[config.mk]
export PLATFORM = ihp-sg13g2
export DESIGN_NAME = ch_pack
export DESIGN_NICKNAME = d
export VERILOG_FILES = /design/src/rtl/ch_pack.sv
export SDC_FILE = /design/constraint.sdc
export NUM_CORES = 1
export LEC_CHECK = 0
export BUFFER_PORTS_ARGS = -buffer_cell sg13g2_buf_2
export CAP_MARGIN = 0
export CORE_AREA = 20 20 214 217
export DETAILED_ROUTE_END_ITERATION = 7
export DIE_AREA = 0 0 234 237
export HOLD_SLACK_MARGIN = 0.06
export PLACE_DENSITY = 0.64
export SYNTH_ARGS = -nofsm -noshare
export SYNTH_HDL_FRONTEND = slang
export SYNTH_SLANG_ARGS = --single-unit
[constraint.sdc]
create_clock -name clk -period 1.6 [get_ports clk]
set_clock_uncertainty 0.1 [all_clocks]
set_input_delay 0.08 -clock clk [delete_from_list [all_inputs] [get_ports clk]]
set_output_delay 0.08 -clock clk [all_outputs]
set_load 0.01 [all_outputs]
[src/rtl/ch_pack.sv]
// Channel sample packer: buffers {sof, I, Q} samples and streams them
// to the RX FIFO as I/Q word pairs, with frame resync after any overrun.
module ch_pack #(
   parameter int DEPTH = 4
) (
   input  logic        clk,
   input  logic        rst,
   input  logic        enable,
   input  logic        strobe,
   input  logic [2:0]  sel,
   input  logic [2:0]  channels,
   input  logic [15:0] data_i,
   input  logic [15:0] data_q,
   input  logic        fifo_full,
   output logic        wr_en,
   output logic [15:0] wr_data,
   output logic        sof,
   output logic        overrun,
   output logic [15:0] overrun_cnt
);

   localparam int AW = $clog2(DEPTH);
   localparam logic [AW:0] FULL = (AW + 1)'(DEPTH);
   localparam logic [AW:0] ONE  = (AW + 1)'(1);

   typedef enum logic [1:0] {
      IDLE,
      EMIT_I,
      EMIT_Q
   } state_t;

   state_t        state;
   state_t        state_nxt;
   logic [32:0]   mem [DEPTH];
   logic [32:0]   head;
   logic [AW-1:0] wptr;
   logic [AW-1:0] rptr;
   logic [AW:0]   count;
   logic          sync;
   logic          qual;
   logic          push;
   logic          pop;
   logic          drop;
   logic          wr_en_nxt;
   logic [15:0]   wr_data_nxt;
   logic          sof_nxt;

   // While resyncing only a channel-0 sample may start the stream.
   assign qual = strobe && enable && (sel <= channels)
              && (!sync || sel == 3'd0);
   assign pop  = (state == EMIT_Q) && !fifo_full;
   assign drop = qual && (count == FULL) && !pop;
   assign push = qual && !drop;
   assign head = mem[rptr];

   always_ff @(posedge clk) begin
      if (push) begin
         mem[wptr] <= {sel == 3'd0, data_i, data_q};
      end
   end

   always_ff @(posedge clk) begin
      if (rst) begin
         wptr        <= '0;
         rptr        <= '0;
         count       <= '0;
         sync        <= 1'b1;
         overrun     <= 1'b0;
         overrun_cnt <= '0;
      end else begin
         if (push) begin
            wptr <= wptr + 1'b1;
         end
         if (pop) begin
            rptr <= rptr + 1'b1;
         end
         unique case ({push, pop})
            2'b10:   count <= count + ONE;
            2'b01:   count <= count - ONE;
            default: count <= count;
         endcase
         if (drop) begin
            sync    <= 1'b1;
            overrun <= 1'b1;
            if (overrun_cnt != 16'hFFFF) begin
               overrun_cnt <= overrun_cnt + 16'd1;
            end
         end else if (push) begin
            sync <= 1'b0;
         end
      end
   end

   always_ff @(posedge clk) begin
      if (rst) begin
         state <= IDLE;
      end else begin
         state <= state_nxt;
      end
   end

   always_comb begin
      state_nxt = state;
      unique case (state)
         IDLE: begin
            if (count != '0) begin
               state_nxt = EMIT_I;
            end
         end
         EMIT_I: begin
            if (!fifo_full) begin
               state_nxt = EMIT_Q;
            end
         end
         EMIT_Q: begin
            if (!fifo_full) begin
               state_nxt = (count > ONE) ? EMIT_I : IDLE;
            end
         end
         default: state_nxt = IDLE;
      endcase
   end

   always_comb begin
      wr_en_nxt   = 1'b0;
      wr_data_nxt = wr_data;
      sof_nxt     = sof;
      if (state == EMIT_I && !fifo_full) begin
         wr_en_nxt   = 1'b1;
         wr_data_nxt = head[31:16];
         sof_nxt     = head[32];
      end else if (state == EMIT_Q && !fifo_full) begin
         wr_en_nxt   = 1'b1;
         wr_data_nxt = head[15:0];
         sof_nxt     = 1'b0;
      end
   end

   always_ff @(posedge clk) begin
      if (rst) begin
         wr_en   <= 1'b0;
         wr_data <= '0;
         sof     <= 1'b0;
      end else begin
         wr_en   <= wr_en_nxt;
         wr_data <= wr_data_nxt;
         sof     <= sof_nxt;
      end
   end

endmodule
==> After elaboration in Yosys (flattened, before gate mapping) <==
Memory sizes are Yosys's and may differ from the RTL's. A register that Yosys moved wholly into a read port is not among the register bits.
Cells that the tools add are included.
Widths: inputs -> output; s select.
{ "totals": {"in_bits": 43, "elab_cells": 64, "memories": 1, "register_bits": 45, "ram_bits": 132} }
{ "memory_table": {"columns": ["memory", "depth", "width", "rd", "rd_clocked_by_memory_dff", "wr", "line", "source"], "rows": [
  ["mem", 4, 33, 1, 1, 1, "34", "logic [32:0] mem [DEPTH];"]
]} }
{ "classes": {"add_sub_neg": 5, "magnitude_cmp": 2, "n_eq_ne": 9, "reduce_logical": 21, "mux": 16} }
{ "ops": {"columns": ["cell", "count"], "rows": [
  ["$mux 16", 2],
  ["$add 16x1->16 const B", 1],
  ["$ne 16x16->1 const B", 1],
  ["$mux 2", 5],
  ["$logic_and 1x1->1", 8],
  ["$mux 1", 7],
  ["$ne 2x2->1 const B", 3],
  ["$pmux 2 s3", 1],
  ["$pmux 3 s2", 1],
  ["$add 2x1->2 const B", 2],
  ["$eq 2x1->1 const B", 2],
  ["$eq 2x2->1 const B", 2],
  ["$logic_not 1->1", 4],
  ["$reduce_bool 2->1", 2],
  ["$add 3x1->3 const B", 1],
  ["$eq 3x3->1 const B", 1],
  ["$gt 3x1->1 const B", 1],
  ["$le 3x3->1", 1],
  ["$logic_not 3->1", 1],
  ["$reduce_and 3->1", 1],
  ["$reduce_bool 3->1", 1],
  ["$sub 3x1->3 const B", 1],
  ["$logic_not 2->1", 1],
  ["$reduce_and 2->1", 1],
  ["other kinds (2)", 2]
]} }

==> Logic depth before layout (Yosys ltp) <==
Gate-level depths: netlist (run 1).
{ "depth": {"depth_word": 9, "mapped_depth": 8} }

==> Worst setup path before layout (run 1) <==
OpenSTA, ideal clock, no wires.
{ "synth_timing": {"path_type": "register to register", "from": "register state[1]", "to": "memory mem[0][32]", "stages_incl_launch_ff": 9, "slack_ps": 281, "t_arrival_ps": 1098, "required_ps": 1378, "synth_period_minus_slack_ps": 1319, "setup_time_ps": 122, "path_cell_list": "dfrbpq_1 > nor2b_2 > nand2b_2 > and3_1 > buf_8 > nor4_2 > buf_8 > buf_16 > mux2_1"} }
{ "synth_via": {"elab_chain_cells": 8} }
{ "synth_rtl": {"columns": ["item", "line", "source"], "rows": [
  ["start, declared", "32", "state_t state;"],
  ["start signal, assigned", "98", "state <= state_nxt;"],
  ["$eq 2x2->1", "51", "assign pop = (state == EMIT_Q) && !fifo_full;"],
  ["$logic_and 1x1->1", "51", null],
  ["$logic_not 1->1", "52", "assign drop = qual && (count == FULL) && !pop;"],
  ["$logic_and 1x1->1", "52", null],
  ["$logic_not 1->1", "53", "assign push = qual && !drop;"],
  ["$logic_and 1x1->1", "53", null],
  ["$mux 1", "57", "if (push) begin"],
  ["$mux 1 (implied by the code)", "58", "mem[wptr] <= {sel == 3'd0, data_i, data_q};"],
  ["end, declared", "34", null]
]} }
Every way passes these cells.

==> Final worst setup path (run 1) <==
{ "layout_timing": {"from": "input port sel[0]", "to": "memory mem[0][4]"} }
{ "layout_via": {"elab_chain_cells": 9, "elab_cells_between_ends": 11} }
{ "layout_rtl": {"columns": ["item", "line", "source"], "rows": [
  ["start, declared", "10", "input logic [2:0] sel,"],
  ["$le 3x3->1 or $logic_not 3->1 (tied branches)", "49, 50", null],
  ["$logic_and 1x1->1 or $logic_or 1x1->1 (tied branches)", "49, 50", null],
  ["$logic_and 1x1->1 (*)", "50", "&& (!sync || sel == 3'd0);"],
  ["$logic_and 1x1->1 (2 in a row)", "52", null],
  ["$logic_not 1->1", "53", null],
  ["$logic_and 1x1->1 (*)", "53", null],
  ["$mux 1 (*)", "57", null],
  ["$mux 1 (implied by the code) (*)", "58", null]
]} }
Mark *: on every way between the ends. The rest lies on a longest branch, timed or not.

==> results of run 1 <==
==> power groups by stage <==
| stage | sequential (mW) | clock [mW] | combinational [mW] |
|---|---|---|---|
| after floorplan | 6.68 | 0 | 0.463 |
| after global placement | 6.72 | 0 | 0.586 |
| after detailed placement | 6.73 | 0 | 0.593 |
| after CTS | 6.67 | 4.49 | 0.652 |
| after global routing | 6.70 | 4.68 | 0.723 |
| final | 6.67 | 4.42 | 0.654 |
==> cell families (layout without fill, tap and decap cells) <==
group,after synthesis,in the layout,synth area share
other cells,1,179,0.0004578
xor+xnor,3,3,0.002747
mux,185,185,0.2533
compound gates,19,19,0.01304
simple gates,173,173,0.1022
buf+inv,66,276,0.07508
flops,179,179,0.5532
==> critical path: stages <==
cell           delay [ps]
dlygate4sd3_1         360
buf_2                  90
or3_1                 160
a221oi_1              140
o21ai_1                80
buf_4                 110
nor4_2                200
buf_8                 140
buf_4                 130
mux2_1                170
==> layer usage <==
layer | wire length (µm) | vias to the layer above | GRT usage
Metal3 | 12110 | 44 | 0.1073
Metal4 | 169 | 0 | 0
Metal2 | 14410 | 2363 | 0.1594
Metal5 | 0 | - | 0
Metal1 | - | 3012 | -
==> what timing repair did <==
action | 4_1_cts | 5_1_grt
hold buffers | 36 | 0
setup buffers | 0 | 4
endpoints found under the setup margin | 0 | 1
hold endpoints to repair | 152 | 0
resized for setup | 0 | 1
==> sequential cells by signal, summed over array words and instances (netlist names), named ones only <==
name	count
count	3
mem	132
overrun	1
overrun_cnt	16
rptr	2
sof	1
state	2
sync	1
wptr	2
wr_data	16
wr_en	1
==> per-stage QoR <==
stage / setup slack (ps) / util
3_3_place_gp: 137.1 / 0.4716
2_1_floorplan: 280.7 / -
4_1_cts: 74.84 / 0.5296
5_1_grt: 1.288 / 0.5305
3_5_place_dp: 101.0 / 0.4716
6_report: 80.26 / 0.5305
==> layout make-up <==
cell class | count | area (µm²) | share of cell area
repair buffers | 195 | 2152 | 0.1088
clock inverters | 13 | 70.76 | 0.003577
tie cells | 179 | 1299 | 0.06566
inverters | 19 | 103.4 | 0.005227
clock buffers | 49 | 1504 | 0.07603
flip-flops and latches | 179 | 8769 | 0.4432
multi-input cells | 380 | 5886 | 0.2975
==> layout by cell type, fill, tap and decap left out, types with 5 or more instances in the layout <==
master | netlist | routed
buf_2 | 3 | 87
buf_8 | 16 | 44
dfrbpq_1 | 179 | 179
tiehi | 1 | 179
inv_1 | 19 | 32
mux2_1 | 152 | 152
buf_1 | 13 | 51
nor4_1 | 24 | 24
a21oi_1 | 5 | 5
nor2_1 | 81 | 81
nor2b_1 | 14 | 14
nand2_1 | 11 | 11
buf_4 | 3 | 10
buf_16 | 12 | 16
dlygate4sd3_1 | 0 | 36
nand3_1 | 7 | 7
nor4_2 | 8 | 8
o21ai_1 | 5 | 5
mux4_1 | 33 | 33
==> path summary, 6_finish.rpt <==
kind | startpoint | end | slack (ps) | cells past startpoint
hold / removal | sel[2] | mem[2][32] | 60 | 4
setup / recovery | sel[0] | mem[0][4] | 80 | 10
setup reg to reg | state[1] | mem[1][27] | 80 | 7
hold reg to reg | overrun | overrun | 200 | 2
==> impl_metrics.csv, run 1 <==
group,metric,value,unit
run_status,status,"complete, but fails checks",
run_status,violations,"fanout limit",
routing,routedWlPerCell,26.32,µm
timing,hold_viol_final,0,
power_and_ir_drop,max-vdd-ir-drop,11.39,mV
routing,dr.pass1.iters,4,
power_and_ir_drop,p_switching,1.791,mW
logic_synthesis,ys.flop_type,"dfrbpq_1",
hold_path,hp-class,"in2reg",
clock_network,clk_latency,370,ps
die,dieArea,55460,µm²
final_layout,areaGrowthSynthToFinish,24.80,%
logic_synthesis,syn_area,15850,µm²
logic_synthesis,syn_avg_cell_area,25.32,µm²
routing,drtIter0Drc,181,
global_routing,antenna_found_initial,0,
global_routing,grt.total_usage,0.06520,
routing,vias,5419,
timing,rsz0062_at_grt,"false",
setup_path,critPathMaxFanout,8,
timing,timing.hold.ws,63.30,ps
clock_network,clockRootBuffer,"buf_8",
power_and_ir_drop,leakagePower,1225,nW
routing,ant_nets,0,
clock_network,htreeDepth,5,
placed_design,place_hpwl,19770,µm
logic_synthesis,yosys.area.top_type,"dfrbpq_1",
die,coreArea,37290,µm²
clock_network,clk_path_buf_depth,3,
timing,setup_viol,0,
clock_network,cts_buffers,49,
timing,fin_setup_tns,0,ps
logic_synthesis,synthTopCellsByCount,"dfrbpq_1 (179), mux2_1 (152), nor2_1 (81)",
die,die_y,237,µm
power_and_ir_drop,pwr-share-clk,0.376,
routing,finalWirelength,26690,µm
placed_design,placed_cell_area,17590,µm²
final_layout,finalNonFillerCells,1014,
placed_design,dp_cells,912,
final_layout,design_area,19780,µm²
power_and_ir_drop,total_power,11.74,mW
final_layout,nets,1046,
routing,routed_via_density,5.344,
power_and_ir_drop,p_comb_frac,0.056,
final_layout,n_antenna_cell,0,
logic_synthesis,ys_warn_count,1,
timing,slew_headroom,0.8957,
timing,tightest_slew,261.5,ps
run,max_cap_violations,0,
timing,min_period,1520,ps
global_routing,grt_overflow,0,
routing,drc,0,
placed_design,portBuffers,77,
logic_synthesis,ys_seq_area_frac,0.5532,
global_routing,grt_max_degree,17,
final_layout,filler_cell_count,2004,
die,row_count,51,
logic_synthesis,synth_cells,626,
die,ios,78,
clock_network,clk_pin_slew,30,ps
setup_path,cp-end-kind,"flip-flop",
die,taps,0,
timing,maxSlewViolCount,0,
timing,max_freq,0.6580,GHz
final_layout,layout-drive-gt1-share,0.1716,
power_and_ir_drop,seq_power_share,0.568,
placed_design,place.gp.congestion,0.4962,
timing,drv_fanout,1,
timing,timing.final.crit_share,0.9498,
die,die_w,234,µm
logic_synthesis,synth.distinct_cells,37,
setup_path,cp_data_arrival_time,1670,ps
global_routing,grt_pass1_wl,41460,µm
power_and_ir_drop,powerDensity,593.6,nW/µm²
clock_network,cts_tree,"done",
setup_path,cp-start-kind,"input port",
setup_path,required,1750,ps
setup_path,path_class,"in2reg",
logic_synthesis,synth_seq_cells,179,
logic_synthesis,yosysMostFrequentCell,"dfrbpq_1",
power_and_ir_drop,sw_frac_of_total,0.1525,
clock_network,cts_sinks,179,
logic_synthesis,synth_top_area_frac,0.5532,
die,initial_core_util,0.4251,
logic_synthesis,synth_area_leaders,"dfrbpq_1 (55%), mux2_1 (17%), mux4_1 (7.9%)",
power_and_ir_drop,power.internal,9.951,mW
global_routing,grt_pass1_vias,6073,
No activity file was read; power rests on OpenSTA's default activity.
==> inputs of run 2 (changes only) <==
- ABC_AREA: default -> 1
- CORE_AREA: 20 20 214 217 -> 20 20 213 216
- DIE_AREA: 0 0 234 237 -> 0 0 233 236
- PLACE_DENSITY: 0.64 -> 0.65
- RECOVER_POWER: default -> 25
==> run 2 against run 1 <==
Compared with the run above:
- the run still ends with fanout limit unresolved
- clock power about the same
- worst setup slack got worse by 11 ps
- maximum frequency is 0.74% lower
- hold slack improved by 91 ps
- first-iteration DRC count grew 99%
- combinational power up 68%
- critical path depth grew 1
- final area increased by 4.6%
- die area shrank 0.85%
- via count grew 41%
==> impl_metrics.csv, run 2 <==
group,metric,value,unit
logic_synthesis,yosysMostFrequentCell,"o21ai_1",
power_and_ir_drop,max-vdd-ir-drop,21.78,mV
global_routing,grt_overflow,0,
routing,routedWlPerCell,21.30,µm
setup_path,crit_chain,"dlygate4sd3_1, buf_2, inv_1, nand3_1, a221oi_1, nand2_2, nor2_2, nand2_2, buf_1, dlygate4sd3_1, nor2b_1",
final_layout,final_common_cell,"o21ai_1",
timing,rsz0062_at_grt,"true",
global_routing,grt_pass1_vias,7558,
final_layout,design_area,20700,µm²
die,dieArea,54990,µm²
clock_network,clk_latency,370,ps
setup_path,critPathMaxFanout,4,
global_routing,grt.total_usage,0.07351,
logic_synthesis,synth_top_area_frac,0.5582,
timing,timing.hold.ws,153.9,ps
final_layout,finalNonFillerCells,1447,
routing,wl_metal3,14590,µm
timing,tightest_slew,249.0,ps
setup_path,cp-end-kind,"flip-flop",
placed_design,portBuffers,77,
final_layout,fin_util,0.5577,
placed_design,placed_cell_area,18060,µm²
setup_path,cp-start-kind,"input port",
placed_design,dp_cells,1326,
logic_synthesis,ys_seq_area_frac,0.5582,
timing,hold_viol_final,0,
global_routing,grt_max_degree,17,
die,die_y,236,µm
logic_synthesis,synth_seq_cells,179,
routing,finalWirelength,30820,µm
run_status,violations,"fanout limit",
die,taps,0,
power_and_ir_drop,powerDensity,586.8,nW/µm²
timing,setup_viol,0,
timing,maxSlewViolCount,0,
final_layout,largest_reg_flops,132,
die,initial_core_util,0.4234,
clock_network,htreeDepth,5,
routing,drtIter0Drc,360,
die,coreArea,37110,µm²
setup_path,required,1760,ps
placed_design,place_hpwl,23290,µm
die,row_count,51,
power_and_ir_drop,total_power,12.14,mW
logic_synthesis,ys.flop_type,"dfrbpq_1",
logic_synthesis,synthTopCellsByCount,"o21ai_1 (188), dfrbpq_1 (179), nand2_1 (151)",
hold_path,hp-class,"in2reg",
logic_synthesis,syn_area,15710,µm²
logic_synthesis,syn_avg_cell_area,15.49,µm²
clock_network,clk_path_buf_depth,3,
final_layout,n_antenna_cell,0,
timing,max_freq,0.6532,GHz
clock_network,clk_pin_slew,30,ps
final_layout,nets,1479,
clock_network,cts_tree,"done",
logic_synthesis,ys_warn_count,1,
die,die_w,233,µm
routing,dr.pass1.iters,5,
final_layout,top_register,"mem",
routing,ant_nets,0,
clock_network,cts_buffers,49,
run_status,status,"complete, but fails checks",
final_layout,multi_input_area,5492,µm²
final_layout,layout-drive-gt1-share,0.1223,
final_layout,filler_cell_count,2073,
timing,timing.final.crit_share,0.9569,
logic_synthesis,synth_cells,1014,
global_routing,grt_pass1_wl,47410,µm
final_layout,mostFrequentLayoutCells,"o21ai_1 (188), tiehi (179), dfrbpq_1 (178)",
routing,vias,7638,
setup_path,slowest_stage,"dlygate4sd3_1",
setup_path,cp_data_arrival_time,1690,ps
final_layout,reg.largest.list,"mem x132, overrun_cnt x16, wr_data x16",
setup_path,path_class,"in2reg",
clock_network,cts_sinks,179,
routing,routed_via_density,5.279,
timing,min_period,1531,ps
placed_design,place.gp.congestion,0.4940,
power_and_ir_drop,leakagePower,1146,nW
run,max_cap_violations,0,
logic_synthesis,synth.distinct_cells,28,
timing,drv_fanout,1,
timing,slew_headroom,0.9007,
clock_network,clockRootBuffer,"buf_8",
logic_synthesis,synth_area_leaders,"dfrbpq_1 (56%), o21ai_1 (11%), a21oi_1 (7.6%)",
setup_path,slowest_delay,370,ps
routing,metal2_length,15600,µm
die,ios,78,
global_routing,antenna_found_initial,0,
routing,drc,0,
final_layout,ff_latch_area,8771,µm²
final_layout,areaGrowthSynthToFinish,31.74,%
routing,dr_wl_metal4,628,µm
logic_synthesis,yosys.area.top_type,"dfrbpq_1",
==> run 2: cell count changes in the layout (fill, tap and decap cells not counted), moves of 15 or more <==
| cell | before | now |
|---|---|---|
| o21ai_1 | 5 | 188 |
| mux2_1 | 152 | 0 |
| nand2_1 | 11 | 150 |
| a21oi_1 | 5 | 131 |
| inv_1 | 32 | 147 |
| buf_1 | 51 | 112 |
| nand3_1 | 7 | 49 |
| mux4_1 | 33 | 0 |
| nor2_1 | 81 | 58 |
| nor4_1 | 24 | 1 |
| buf_2 | 87 | 66 |
| buf_4 | 10 | 25 |
==> run 2: worst paths after layout <==
check                   end      startpoint  cells past startpoint  slack, ps
max reg2reg  overrun_cnt[8]  overrun_cnt[0]                     10        110
min                 wptr[1]             rst                      3        150
max                 wptr[0]          sel[0]                     11         70
min reg2reg      mem[0][23]      mem[0][23]                      2        190
==> run 2: power by group <==
part / internal [mW] / switching [mW]
clock network: 2.99 / 1.45
logic: 0.447 / 0.657
registers: 6.46 / 0.141
total: 9.89 / 2.25
==> run 2: kinds of logic after synthesis <==
group           count (synthesis)  share of synthesized area
compound gates                324                     0.1881
simple gates                  301                     0.1535
buf+inv                       202                    0.09321
flops                         179                     0.5582
xor+xnor                        7                   0.006468
other cells                     1                  0.0004620
==> run 2: final cells by class <==
| type | count | area share |
|---|---|---|
| clock buffers | 49 | 0.07268 |
| clock inverters | 13 | 0.003419 |
| inverters | 135 | 0.03560 |
| multi-input cells | 632 | 0.2654 |
| flip-flops and latches | 179 | 0.4238 |
| tie cells | 179 | 0.06277 |
| repair buffers | 260 | 0.1363 |
==> run 2: worst max-delay path: cells and delay by family <==
kind            cells  cell delay [ps]
compound gates      1              180
buf+inv             5              940
simple gates        5              480
==> run 2: per-stage QoR <==
stage	TNS [ps]	worst slack, ps
final	0	69.00
after global routing	-811.7	-70.37
after CTS	0	19.18
after detailed placement	-1465	-69.10
after global placement	-92.08	-14.50
after floorplan	0	101.2
==> run 2: what timing repair did <==
item	CTS	global route
cloned	0	0
hold buffers	42	0
setup buffers	1	18
endpoints found under the hold margin	147	0
setup endpoints to repair	29	120
pin swaps	0	12
gates resized for setup	2	65
==> run 2: per-layer routing <==
layer   vias to the layer above  share of wire  track usage
Metal1                     4131              -            -
Metal4                        0          0.020            0
Metal2                     3398           0.51       0.1740
Metal5                        -              0            0
Metal3                      109           0.47       0.1253
==> inputs of run 3 (changes only) <==
- PLACE_DENSITY: 0.65 -> 0.62
==> run 3 against run 2 <==
Compared with the run above:
- the run still ends with fanout limit unresolved
- highest routed layer unchanged
- first-iteration DRC count up 6.4%
- critical path depth is the same
- flip-flop and latch count unchanged
- power grew 0.16%
- critical endpoint is now wptr[1]
- register-to-register slack got worse by 20 ps
- via count shrank 1.7%
- worst setup slack worse by 36 ps
- maximum frequency is 2.3% lower
- global-route usage rose by 0.060 points
==> impl_metrics.csv, run 3 (synthesis gave the netlist of run 2 again) <==
group,metric,value,unit
run_status,status,"complete, but fails checks",
run_status,violations,"fanout limit",
final_layout,reg.largest.list,"mem x132, overrun_cnt x16, wr_data x16",
final_layout,largest_reg_flops,132,
die,ios,78,
global_routing,antenna_found_initial,0,
routing,wl_metal3,14550,µm
clock_network,cts_tree,"done",
die,dieArea,54990,µm²
placed_design,portBuffers,77,
global_routing,grt.total_usage,0.07411,
timing,slew_headroom,0.8987,
global_routing,grt_max_degree,17,
timing,timing.hold.ws,101.2,ps
clock_network,cts_sinks,179,
final_layout,filler_cell_count,2105,
die,taps,0,
timing,hold_viol_final,0,
power_and_ir_drop,seq_power_share,0.542,
setup_path,cp_data_arrival_time,1710,ps
power_and_ir_drop,total_power,12.16,mW
die,coreArea,37110,µm²
clock_network,htreeDepth,5,
placed_design,place_hpwl,22940,µm
routing,vias,7511,
routing,drc,0,
global_routing,grt_pass1_vias,7681,
routing,metal2_length,15130,µm
setup_path,path_class,"in2reg",
routing,dr.pass1.iters,4,
routing,routed_via_density,5.223,
routing,finalWirelength,30360,µm
routing,routedWlPerCell,21.11,µm
power_and_ir_drop,power.internal,9.884,mW
timing,fin_setup_tns,0,ps
clock_network,clk_path_buf_depth,3,
timing,drv_fanout,1,
placed_design,place.gp.congestion,0.4910,
die,row_count,51,
timing,tightest_slew,254.1,ps
power_and_ir_drop,powerDensity,591.7,nW/µm²
setup_path,required,1750,ps
power_and_ir_drop,leakagePower,1147,nW
final_layout,layout-drive-gt1-share,0.1203,
routing,drtIter0Drc,383,
final_layout,n_antenna_cell,0,
hold_path,hp-class,"in2reg",
final_layout,nets,1470,
final_layout,areaGrowthSynthToFinish,30.85,%
die,die_y,236,µm
run,max_cap_violations,0,
power_and_ir_drop,pwr-share-clk,0.366,
final_layout,final_common_cell,"o21ai_1",
final_layout,top_register,"mem",
die,die_w,233,µm
power_and_ir_drop,sw_frac_of_total,0.1873,
power_and_ir_drop,p_comb_frac,0.092,
clock_network,clk_latency,370,ps
timing,rsz0062_at_grt,"true",
setup_path,critPathMaxFanout,5,
clock_network,clockRootBuffer,"buf_8",
clock_network,cts_buffers,49,
die,initial_core_util,0.4234,
timing,max_freq,0.6382,GHz
setup_path,cp-start-kind,"input port",
clock_network,clk_pin_slew,30,ps
routing,dr_wl_metal4,680,µm
global_routing,grt_overflow,0,
timing,maxSlewViolCount,0,
final_layout,mostFrequentLayoutCells,"o21ai_1 (188), tiehi (179), dfrbpq_1 (177)",
global_routing,grt_pass1_wl,47840,µm
timing,timing.final.crit_share,0.9793,
setup_path,cp-end-kind,"flip-flop",
timing,min_period,1567,ps
power_and_ir_drop,max-vdd-ir-drop,12.86,mV
routing,ant_nets,0,
timing,setup_viol,0,
power_and_ir_drop,p_switching,2.278,mW
run 3: cell count changes in the layout (fill, tap and decap cells not counted), sizes merged:
cell,previous run,this run
dlygate4sd3,41,42
buf,268,258
run 3: per-stage QoR:
| stage | util | worst slack, ps | std cells | instance area (µm²) |
|---|---|---|---|---|
| 5_1_grt | 0.5540 | -33.96 | 1438 | 20560 |
| 3_5_place_dp | 0.4864 | 21.09 | 1316 | 18050 |
| 2_1_floorplan | - | 101.2 | 1192 | 17000 |
| 4_1_cts | 0.5473 | 12.43 | 1420 | 20310 |
| 6_report | 0.5540 | 33.15 | 1438 | 20560 |
| 3_3_place_gp | 0.4864 | 27.04 | 1316 | 18050 |
run 3: power by group through the flow:
stage | registers, mW | logic (mW) | clock network [mW]
after floorplan | 6.62 | 0.635 | 0
after global placement | 6.63 | 1.04 | 0
after detailed placement | 6.64 | 1.05 | 0
after CTS | 6.59 | 1.13 | 4.51
after global routing | 6.61 | 1.28 | 4.69
final | 6.59 | 1.12 | 4.46
run 3: routing by layer:
layer / vias up / GRT usage / part of all wire
Metal5: - / 0 / 0
Metal3: 123 / 0.1286 / 0.48
Metal4: 0 / 0 / 0.022
Metal2: 3281 / 0.1725 / 0.50
Metal1: 4107 / - / -
run 3: layout make-up:
cell class	count	area, µm²	share of cell area
flip-flops and latches	179	8773	0.4268
multi-input cells	632	5519	0.2685
repair buffers	251	2647	0.1288
clock buffers	49	1504	0.07318
tie cells	179	1299	0.06320
inverters	135	742.1	0.03610
clock inverters	13	70.76	0.003442
run 3: critical path, cell delays in order:
cell           delay, ps
dlygate4sd3_1        360
buf_2                 80
inv_1                 50
nand3_1               90
a221oi_1             180
nand2_2              110
nor2_2               140
buf_1                100
dlygate4sd3_1        380
a21oi_1               70
nor3_1                70
run 3: final timing paths:
kind	from	end	slack, ps	cells past startpoint
worst max-delay path	sel[2]	wptr[1]	30	11
worst min-delay path	channels[2]	sync	100	7
worst max register to register	overrun_cnt[1]	overrun_cnt[14]	90	9
worst min register to register	mem[0][23]	mem[0][23]	190	2
run 3: repair_timing:
| action | CTS | global route |
|---|---|---|
| resized for setup | 0 | 43 |
| hold buffers | 42 | 0 |
| endpoints found under the hold margin | 154 | 0 |
| setup endpoints to repair | 0 | 109 |
| setup buffers | 0 | 18 |
